[src/rtl/wrr_pkt_sched.sv]
// Weighted round-robin packet scheduler: merges N valid/ready streams onto one, never interleaving packets.
// Optional starvation release of a stalled lock is compiled in with `define WRR_PKT_SCHED_TIMEOUT_EN.
module wrr_pkt_sched #(
  parameter int N       = 4,
  parameter int WIDTH   = 256,
  parameter int WW      = 4,
  parameter int TIMEOUT = 64
) (
  input  logic                      clk,
  input  logic                      rst,
  input  logic [N-1:0]              in_valid,
  output logic [N-1:0]              in_ready,
  input  logic [N-1:0][WIDTH-1:0]   in_data,
  input  logic [N-1:0]              in_last,
  input  logic [N-1:0][WW-1:0]      weight,
  output logic                      out_valid,
  input  logic                      out_ready,
  output logic [WIDTH-1:0]          out_data,
  output logic                      out_last,
  output logic                      busy,
  output logic [$clog2(N)-1:0]      grant_idx,
  output logic                      timeout_pulse
);
  localparam int IW = $clog2(N);
  localparam logic [0:0]  S_IDLE   = 1'b0;
  localparam logic [0:0]  S_LOCKED = 1'b1;
  localparam logic [WW:0] ONE_W    = 1;

  logic [0:0]    state_q, state_d;
  logic [IW-1:0] grant_q, grant_d;
  logic [IW-1:0] ptr_q, ptr_d;
  logic [WW-1:0] pkt_cnt_q, pkt_cnt_d;
  logic [IW-1:0] pick_idx, cand, next_idx;
  logic [WW:0]   n_pkts, w_eff;
  logic          locked, pkt_end, release_to;

  assign locked    = (state_q == S_LOCKED);
  assign out_valid = locked && in_valid[grant_q];
  assign out_data  = in_data[grant_q];
  assign out_last  = in_last[grant_q];
  assign pkt_end   = out_valid && out_ready && out_last;
  assign busy      = locked;
  assign grant_idx = grant_q;

  always_comb begin
    in_ready = '0;
    if (locked) in_ready[grant_q] = out_ready;
  end

  // Scan ptr, ptr+1, ... mod N; walking backwards lets the nearest requester win.
  always_comb begin
    pick_idx = ptr_q;
    cand     = ptr_q;
    for (int i = N - 1; i >= 0; i--) begin
      cand = IW'((int'(ptr_q) + i) % N);
      if (in_valid[cand]) pick_idx = cand;
    end
  end

  assign next_idx = (grant_q == IW'(N - 1)) ? '0 : grant_q + IW'(1);
  assign n_pkts   = ((grant_q == ptr_q) ? {1'b0, pkt_cnt_q} : '0) + ONE_W;
  assign w_eff    = (weight[grant_q] == '0) ? ONE_W : {1'b0, weight[grant_q]};

  always_comb begin
    // NOTE: every next-state signal gets its hold value first, so no path leaves it unassigned (no latch).
    state_d   = state_q;
    grant_d   = grant_q;
    ptr_d     = ptr_q;
    pkt_cnt_d = pkt_cnt_q;
    if (state_q == S_IDLE) begin
      if (|in_valid) begin
        state_d = S_LOCKED;
        grant_d = pick_idx;
        if (pick_idx != ptr_q) pkt_cnt_d = '0;
      end
    end else if (pkt_end) begin
      state_d = S_IDLE;
      if (n_pkts >= w_eff) begin
        ptr_d     = next_idx;
        pkt_cnt_d = '0;
      end else begin
        ptr_d     = grant_q;
        pkt_cnt_d = n_pkts[WW-1:0];
      end
    end else if (release_to) begin
      state_d   = S_IDLE;
      ptr_d     = next_idx;
      pkt_cnt_d = '0;
    end
  end

  always_ff @(posedge clk) begin
    // NOTE: non-blocking assignments so every register samples pre-edge values, independent of block order.
    if (rst) begin
      state_q   <= S_IDLE;
      grant_q   <= '0;
      ptr_q     <= '0;
      pkt_cnt_q <= '0;
    end else begin
      state_q   <= state_d;
      grant_q   <= grant_d;
      ptr_q     <= ptr_d;
      pkt_cnt_q <= pkt_cnt_d;
    end
  end

`ifdef WRR_PKT_SCHED_TIMEOUT_EN
  localparam int TW = $clog2(TIMEOUT + 1);
  logic [TW-1:0] starve_q, starve_d;
  logic          timeout_pulse_q;

  // Release fires on the cycle the starvation count would reach TIMEOUT; the pulse shows in IDLE.
  assign release_to    = locked && !in_valid[grant_q] && (starve_q == TW'(TIMEOUT - 1));
  assign timeout_pulse = timeout_pulse_q;

  always_comb begin
    starve_d = '0;
    if (locked && !in_valid[grant_q] && !release_to) starve_d = starve_q + TW'(1);
  end

  always_ff @(posedge clk) begin
    if (rst) begin
      starve_q        <= '0;
      timeout_pulse_q <= 1'b0;
    end else begin
      starve_q        <= starve_d;
      timeout_pulse_q <= release_to;
    end
  end
`else
  assign release_to    = 1'b0;
  assign timeout_pulse = 1'b0;
`endif

endmodule

[config.mk]
export PLATFORM = asap7
export DESIGN_NAME = wrr_pkt_sched
export DESIGN_NICKNAME = d
export VERILOG_FILES = /design/src/rtl/wrr_pkt_sched.sv
export SDC_FILE = /design/constraint.sdc
export NUM_CORES = 1
export LEC_CHECK = 0
export BUFFER_PORTS_ARGS = -buffer_cell BUFx2_ASAP7_75t_R
export CELL_PAD_IN_SITES_DETAIL_PLACEMENT = 1
export CELL_PAD_IN_SITES_GLOBAL_PLACEMENT = 1
export CORE_AREA = 3 3 41.7 41.9
export CORNER = BC
export DETAILED_ROUTE_END_ITERATION = 10
export DIE_AREA = 0 0 44.7 44.9
export PLACE_DENSITY_LB_ADDON = 0.1
export SYNTH_ARGS = -nofsm -noshare
export SYNTH_HDL_FRONTEND = slang
export SYNTH_SLANG_ARGS = --single-unit
[constraint.sdc]
# times in ps, capacitances in fF
create_clock -name clk -period 240 [get_ports clk]
set_clock_uncertainty 15 [all_clocks]
set_input_delay 24 -clock clk [delete_from_list [all_inputs] [get_ports clk]]
set_output_delay 24 -clock clk [all_outputs]
set_load 0.5 [all_outputs]
==> impl_summary.md, run 1 <==
Run status
The run finished, with violations left. The final reports fail on negative setup slack.

Global routing
The first-pass GRT wire length is roughly 22 mm. The number of global-route vias before repair is roughly 24000. The global route total overflow is 0. Entering global routing, the biggest net connects 74 pins. Across every metal layer, demand over resource in global routing totals 9.76%.

Synthesis
After technology mapping, the gate count stands at between 1500 and 2000. The area of the mapped netlist is 168 um2. The sequential element share of the synthesized area is under 10%. The number of flip-flops and latches in the synthesized netlist is 9.

Of all cell types, the one taking the most synthesized area is AO21x1_ASAP7_75t_R. The count of yosys warnings during synthesis is 1. The area share of the largest cell type after synthesis is 27.1%. Sorting the synthesized cells by area gives the leading types as AO21x1_ASAP7_75t_R, AND2x2_ASAP7_75t_R, OA21x2_ASAP7_75t_R, OR2x2_ASAP7_75t_R, BUFx2_ASAP7_75t_R. The post-synthesis average cell area is 0.0899 um2. Synthesis produced a netlist with a net count of between 2000 and 3000. The distinct cell type count of the synthesized netlist is 36.

Worst setup path
The slowest stage of the critical path is the DFFHQNx3_ASAP7_75t_R cell. The endpoint class of the critical path is a flop. The number of buffers and inverters on the critical path is 4. The signal on the critical path passes through BUFx3 > BUFx6f > BUFx4 > BUFx3 > NAND2x1 > OA211x2 > OA33x2 > OA31x2 > OAI21x1 > AND4x1 > OA21x2. In this design, the stage delay of the slowest critical-path cell is 50 ps. The arrival time of data at the critical path endpoint is ~300 ps. The worst path required time is 249 ps. The maximum net fanout on the critical path is 9. The cell repeated most along the worst path is BUFx3_ASAP7_75t_R. The type of origin of the critical path is a flop. The family with the most delay on the worst path is compound AO/OA/AOI/OAI gates. The start-to-end type of the worst setup path is flop to flop.

Placement
Summing all placed instances gives a cell area of around 270 um2. Counting tap cells, the placed design contains a total of roughly 3500 instances. The HPWL after detailed placement is ~16 mm.

The placer congestion estimate is a little over 0.6. The pre-CTS setup slack is -31.6 ps. The port buffer count is about 1300.

Finish
The post-layout net count is between 4000 and 5000. The area growth from synthesis to layout is 73.5%. The sequential cell area is 2.68 um2. With fillers left out, the area of the finished cells amounts to 292 um2. The leading cell type in the layout, fill and taps excluded is BUFx2_ASAP7_75t_R.

The repair_antennas step left the layout with diodes totalling 0. In the layout the commonest cells are BUFx2_ASAP7_75t_R, AO21x1_ASAP7_75t_R, AND2x2_ASAP7_75t_R. The area used by multi-input combinational logic is around 150 um2. The final core area utilization is 19.6%. The fraction of layout instances using a drive strength above 1 is 80.9%. The finished layout holds approximately 3500 standard cells, fillers aside. After filler insertion, the fill cell instance count of the layout stands at approximately 8200.

Floorplan
roughly 1300 I/O pins were placed. The vertical die dimension is between 40 and 50 um. The die area is 0.00201 mm2.

The x dimension of the die is 44.7 um. The initial core utilization is between 10% and 20%. The core area is roughly 0.0015 mm2. The floorplan has approximately 140 rows.

CTS
After clock tree synthesis, the clock-pin slew on the worst setup and hold paths is 9 ps. CTS placed an instance of BUFx8_ASAP7_75t_R at the clock tree root. The number of buffers on the longest clock path is 2.

CTS built an H-tree with a depth of 1. TritonCTS built the clock tree. At the later pin of the worst-skew pair, clock insertion delay measures ~33 ps. Buffers inserted during clock tree synthesis total 3.

Counting every sink on the clock net gives 9.

Routing
The first-iteration detailed-routing DRC count is 382. The final route contains between 20000 and 25000 vias. After detailed routing, the M3 layer carries roughly 5.8 mm of wire. The routed length on M4 is around 2.7 mm. Dividing the detail-routed wire length by the instance count gives 4.99 um. The via-per-instance ratio is 6.89. The first-pass detailed-route iteration total is 4. The final antenna-violating net count is 0. In the final routing, the length of wire on M2 measures roughly 5.9 mm.

In the routed design, unresolved DRC markers number 0. The routed design has between 15 and 20 mm of wire.

STA
The post-route worst setup slack is -47.4 ps. Setup repair after global routing could not meet its margin everywhere. The portion of the clock cycle consumed by the worst path in the final layout is 120%. The highest clock rate is approximately 3500 MHz. Setup violations remaining at the end of the flow were counted as ~270.

The count of final hold-check violations is 0. The headroom to the max-slew limit is about three fifths. The total count of max-transition violations in the final report is 0.

The pin slew with the least headroom to its limit is roughly 130 ps. The minimum clock period after layout is approximately 290 ps.

Worst hold path
The worst hold path belongs to the class primary input to flop.

Pwr
The power density over the cells is just under 10000 mW/mm2. The standby leakage power is 227 nW. The worst-case IR drop observed on VDD is 2.90 mV.

Flow run
The tool flagged a number of max-cap violations equal to 0.
## metrics by stage
step	hold slack, ps	power, W	TNS [ps]
after detailed placement	31.2	0.00263	-4711
after floorplan	23.3	0.00153	-19.2
after global placement	32.5	0.00263	-4288
after global routing	10.4	0.00305	-12572
final	9.38	0.00288	-9913
after CTS	8.17	0.00281	-9836
## flip-flops by register name, summed over array words and instances (netlist names)
signal and cells:
ptr_q 2, grant_idx 2, busy 1, pkt_cnt_q 4
## power breakdown
part	switching [W]	leakage, nW	internal, W
Clock	0.0000238	0.500	0.0000617
Combinational	0.00105	225	0.00168
Sequential	0.00000448	1.63	0.0000617
## cells in the mapped netlist
cell / count
AO22x1_ASAP7_75t_R: 2
INVx1_ASAP7_75t_R: 28
AO221x1_ASAP7_75t_R: 1
AO21x2_ASAP7_75t_R: 1
NOR3x1_ASAP7_75t_R: 1
OAI21x1_ASAP7_75t_R: 2
OAI22x1_ASAP7_75t_R: 1
NAND2x1_ASAP7_75t_R: 13
NOR2x1_ASAP7_75t_R: 9
BUFx2_ASAP7_75t_R: 176
AOI21x1_ASAP7_75t_R: 1
INVx2_ASAP7_75t_R: 1
BUFx6f_ASAP7_75t_R: 2
XOR2x2_ASAP7_75t_R: 2
OR4x1_ASAP7_75t_R: 6
AND3x2_ASAP7_75t_R: 1
BUFx12f_ASAP7_75t_R: 1
AND2x2_ASAP7_75t_R: 515
OA31x2_ASAP7_75t_R: 2
BUFx3_ASAP7_75t_R: 1
DFFHQNx1_ASAP7_75t_R: 9
OR2x2_ASAP7_75t_R: 260
XNOR2x1_ASAP7_75t_R: 2
AO222x2_ASAP7_75t_R: 1
OR3x1_ASAP7_75t_R: 2
NAND3x1_ASAP7_75t_R: 1
AO221x2_ASAP7_75t_R: 1
AO21x1_ASAP7_75t_R: 522
OA33x2_ASAP7_75t_R: 2
TIELOx1_ASAP7_75t_R: 1
AND4x1_ASAP7_75t_R: 9
OA211x2_ASAP7_75t_R: 16
OA21x2_ASAP7_75t_R: 271
AND3x1_ASAP7_75t_R: 8
AOI211x1_ASAP7_75t_R: 2
NOR2x2_ASAP7_75t_R: 1
## layer usage
layer	GRT usage, %	vias to the layer above	part of all wire, %
M7	0	-	0
M6	0	0	0
M5	10.2	4	18
M4	7.98	907	16
M3	14.1	1930	33
M2	17.4	12700	33
M1	-	8937	-
## worst min-delay path, delay by kind of cell
family | cells | cell delay [ps]
AOI/OAI and AO/OA | 1 | 11
buffers and inverters | 2 | 30
## kinds of logic (layout without fill, tap and decap cells)
group           after synthesis  after routing  synth area share, %
other cells                   1              1               0.0260
xor+xnor                      4              5                0.398
compound gates              825            826                 46.1
flops                         9              9                 1.56
buf+inv                     209           1520                 8.76
simple gates                826            826                 43.2
## final timing paths
check / slack [ps] / start / to / depth (start not counted)
worst max-delay path: -47 / grant_idx[1] / pkt_cnt_q[1] / 11
worst min-delay path: 9 / rst / grant_idx[0] / 3
worst max register to register: -47 / grant_idx[1] / pkt_cnt_q[1] / 11
worst min register to register: 38 / pkt_cnt_q[3] / pkt_cnt_q[3] / 2
## what timing repair did
| action | CTS | global route |
|---|---|---|
| setup buffers | 10 | 21 |
| gates resized for setup | 106 | 146 |
| endpoints found under the setup margin | 269 | 270 |
| hold buffers | 1 | 0 |
| cloned | 9 | 23 |
| pin swaps | 14 | 37 |
| endpoints found under the hold margin | 1 | 0 |
## final cells by class
| class | count | area share, % |
|---|---|---|
| multi-input cells | 1657 | 52.9 |
| repair buffers | 1487 | 41.9 |
| well taps | 358 | 3.57 |
| flip-flops and latches | 9 | 0.918 |
| inverters | 29 | 0.474 |
| clock buffers | 4 | 0.205 |
| tie cells | 1 | 0.0150 |
Note: power is estimated with default switching activity, not from simulation.
==> run 2: changes to the inputs <==
--- a/config.mk
+++ b/config.mk
@@ -5,13 +5,14 @@
 export SDC_FILE = /design/constraint.sdc
 export NUM_CORES = 1
 export LEC_CHECK = 0
+export ABC_AREA = 1
 export BUFFER_PORTS_ARGS = -buffer_cell BUFx2_ASAP7_75t_R
 export CELL_PAD_IN_SITES_DETAIL_PLACEMENT = 1
 export CELL_PAD_IN_SITES_GLOBAL_PLACEMENT = 1
-export CORE_AREA = 3 3 41.7 41.9
+export CORE_AREA = 3 3 42.2 42.4
 export CORNER = BC
 export DETAILED_ROUTE_END_ITERATION = 10
-export DIE_AREA = 0 0 44.7 44.9
+export DIE_AREA = 0 0 45.2 45.4
 export PLACE_DENSITY_LB_ADDON = 0.1
 export SYNTH_ARGS = -nofsm -noshare
 export SYNTH_HDL_FRONTEND = slang
==> impl_summary.md, run 2 <==
Synthesis
The cell accounting for the most synthesized area is AO221x1_ASAP7_75t_R. The share of async-settable or async-resettable flops after synthesis is 0%. For this run, the leading register cell type out of synthesis is DFFHQNx1_ASAP7_75t_R. The area share of the largest cell type after synthesis is between 30 and 40%.

After synthesis, flip-flops and latches occupy roughly 2.6% of the total area. The number of nets handed over by synthesis was ~1900. By area the synthesized netlist is led by AO221x1_ASAP7_75t_R, AO22x1_ASAP7_75t_R, BUFx2_ASAP7_75t_R, DFFHQNx1_ASAP7_75t_R, NAND2x1_ASAP7_75t_R. The cell count after synthesis is about 820. The count of yosys warnings during synthesis is 1. After synthesis the cells add up to roughly 100 um2. The distinct cell type count of the synthesized netlist is 30. Averaged over all synthesized cells, the footprint is ~0.12 um2. By count the netlist is led by AO221x1_ASAP7_75t_R, AO22x1_ASAP7_75t_R, BUFx2_ASAP7_75t_R, INVx1_ASAP7_75t_R, NAND2x1_ASAP7_75t_R. The number of flip-flops and latches in the synthesized netlist is 9.

Finish
The number of antenna diodes is 0. Relative to the synthesized area, the layout overhead comes to 126%. The library cell used most frequently in the layout, excluding fill and tap cells, is BUFx2_ASAP7_75t_R. The library cells used most frequently in the layout, excluding fill and tap cells, are BUFx2_ASAP7_75t_R, AO221x1_ASAP7_75t_R, AO22x1_ASAP7_75t_R.

The register with the most flip-flops in the layout has 4 of them. In the final layout, the share of cells above drive strength 1 is around 73%. The count of filler cells inserted in the layout is 7300. Once layout is complete, the cells apart from fillers number approximately 2600. The top register by number of flip-flops is pkt_cnt_q. For this run, the post-layout net count is between 3000 and 4000.

Floorplan
Measured along the y axis, the die boundary spans approximately 45 um. The initial core utilization is 6.57%. After floorplanning, the core was divided into roughly 150 placement rows. The die is ~45 um wide. The number of placed I/O pins is between 1000 and 1500.

The die area is around 0.002 mm2. The core area is about 0.0015 mm2.

CTS
CTS built an H-tree with a depth of 1. The number of clock buffers added by TritonCTS is 3. Clock tree synthesis selected as its root buffer the cell BUFx8_ASAP7_75t_R. The number of buffers on the longest clock path is 2. TritonCTS built the clock tree. Clock-pin slew was measured on the worst setup and hold paths at 8 ps. Clock tree synthesis found a total of 9 sinks.

The clock network latency to the later pin of the worst-skew pair is 33 ps.

Worst setup path
The worst reg-to-reg setup slack is -29 ps. The endpoint class of the critical path is an output pin. The startpoint identified for the worst register-to-register timing path is grant_idx[0]. The type of origin of the critical path is a flop. The maximum net fanout on the critical path is 18. The worst setup path is of the flop to output pin kind.

For the worst flop-to-flop path, the logic depth is 15. For the worst setup path, the data required time is 201 ps. The worst register-to-register path ends at pkt_cnt_q[0]. The arrival time of data at the critical path endpoint is about 240 ps.

Flow run
The tool flagged a number of max-cap violations equal to 0.

Worst hold path
The classification of the worst-slack hold path is primary input to flop. Along the worst hold path, the cell count comes to 3. For hold timing, the worst endpoint is pkt_cnt_q[2]. The origin of the worst min-delay path is rst.

Pwr
The analysis attributes to net switching a power of 0.000853 W. The power density over the cells is just over 9000 mW/mm2. Summing internal, switching and leakage power gives ~0.0021 W. VDD sags by at most ~2.5 mV.

The part of the power in registers is under 10%. The share of total power dissipated in combinational logic is ~93%. The standby leakage power is 133 nW.

In this run switching power makes up around 41% of total power. The clock network accounts for 4.0% of the total power. Internal power comes to 0.00124 W.

STA
The final number of setup-violating endpoints is 266. The smallest hold slack is between 5 and 6 ps. For this run, the top clock speed supported by timing is around 3500 MHz.

Setup repair after global routing could not meet its margin everywhere. The minimum clock period after layout is between 200 and 300 ps. The headroom to the max-slew limit is 69.7%. After layout, the worst path uses 118% of the clock period. At the pin with the least slew margin, the transition time is 97.0 ps.

The count of final hold-check violations is 0. The total count of max-transition violations in the final report is 0. The post-route worst setup slack is -43.1 ps.

Routing
After detailed routing, the average wire length per cell comes to between 6 and 7 um. The final antenna-violating net count is 0. In the routed layout, each cell is associated on average with a via count of roughly 7.6. The wire length on M3 is between 5 and 6 mm. For this run, design rule violations remaining after detail routing come to 0.

After detailed routing, the wire length on M2 is around 5.7 mm. The first-iteration detailed-routing DRC count is 650. The routed length on M4 is between 3 and 4 mm. After detailed routing, the total wire length is roughly 17 mm. For this run, the detailed router's first-pass iteration total came to 5. The via count is around 20000.

Global routing
Summed over all layers, the global routing overflow is 0. The largest net degree at the start of global routing is 45. The number of global-route vias before repair is 17900.

The first-pass GRT wire length is 20.6 mm. The global-route usage over all layers is under 10%.

Placement
The placer congestion estimate is 0.668. The detailed-placement wirelength estimate is approximately 16 mm. The number of placed instances, taps included is between 2000 and 2500. The port buffer count is 1315. At the placement stage, the worst setup path has a slack of -9.80 ps.

Run status
The flow ran to the end, but the final reports show violations. The checks that failed: negative setup slack.
[run 2: cell types whose count changed after synthesis, moves of 19 or more]
cell / delta
AND2x2_ASAP7_75t_R: -499
AO21x1_ASAP7_75t_R: -522
AO221x1_ASAP7_75t_R: +256
AO22x1_ASAP7_75t_R: +255
BUFx2_ASAP7_75t_R: -59
OA21x2_ASAP7_75t_R: -268
OAI21x1_ASAP7_75t_R: +19
OR2x2_ASAP7_75t_R: -260
[run 2: metrics by stage]
stage	TNS [ps]	util, %	cell area, um2
4_1_cts	-7854	14.5	221
5_1_grt	-11494	14.8	228
6_report	-8142	14.8	228
3_5_place_dp	-554	13.7	210
3_3_place_gp	-392	13.7	210
2_1_floorplan	0	-	101
[run 2: how the worst max path moves through the flow]
stage,start,to,slack (ps)
after CTS,grant_idx[0],out_data[91],-41
after global placement,grant_idx[0],out_data[122],-10
after floorplan,ptr_q[0],pkt_cnt_q[3],1
final,grant_idx[0],out_data[60],-43
after detailed placement,grant_idx[0],pkt_cnt_q[0],-10
after global routing,grant_idx[0],out_data[59],-53
[run 2: routing by layer]
metal / vias to the layer above / GRT usage, %
M7: - / 0
M6: 6 / 0.107
M5: 16 / 7.99
M4: 811 / 9.54
M3: 2171 / 13.5
M2: 10100 / 16.8
M1: 6420 / -
[run 2: cell families (layout without fill, tap and decap cells)]
| group | after synthesis | in the layout | share of synthesized area, % |
|---|---|---|---|
| XOR/XNOR | 4 | 4 | 0.666 |
| buffers and inverters | 155 | 1533 | 10.7 |
| AND/OR/NAND/NOR | 94 | 94 | 9.77 |
| AO/OA/AOI/OAI | 561 | 561 | 76.3 |
| other | 1 | 1 | 0.0434 |
| flip-flops | 9 | 9 | 2.61 |
[run 2: timing repair]
action / CTS / global route
setup buffers: 26 / 13
hold buffers: 1 / 0
cloned: 18 / 12
pin swaps: 43 / 28
endpoints found under the hold margin: 3 / 0
gates resized for setup: 179 / 118
endpoints found under the setup margin: 265 / 267
[run 2: worst max-delay path, cell delays in order (launching register included)]
cell	delay (ps)
DFFHQNx1_ASAP7_75t_R	40
BUFx6f_ASAP7_75t_R	19
INVx4_ASAP7_75t_R	6
NOR2x2_ASAP7_75t_R	10
BUFx12f_ASAP7_75t_R	15
BUFx6f_ASAP7_75t_R	18
BUFx12f_ASAP7_75t_R	13
AO22x2_ASAP7_75t_R	24
AO221x1_ASAP7_75t_R	30
BUFx3_ASAP7_75t_R	18
[run 2: cell type report]
| type | count | area [um2] | area share (%) |
|---|---|---|---|
| Sequential cell | 9 | 2.62 | 1.15 |
| Clock buffer | 4 | 0.598 | 0.263 |
| Tie cell | 1 | 0.0437 | 0.0192 |
| Inverter | 33 | 1.53 | 0.673 |
| Timing Repair Buffer | 1496 | 124 | 54.4 |
| Multi-Input combinational cell | 659 | 88.3 | 38.8 |
| Tap cell | 363 | 10.6 | 4.65 |
[run 2: power by group through the flow]
stage | clock network [W] | logic, W | registers, W
finish | 0.0000840 | 0.00194 | 0.0000649
global route | 0.0000870 | 0.00207 | 0.0000652
CTS | 0.0000844 | 0.00191 | 0.0000650
detailed placement | 0 | 0.00176 | 0.0000663
global placement | 0 | 0.00176 | 0.0000662
floorplan | 0 | 0.000653 | 0.0000656
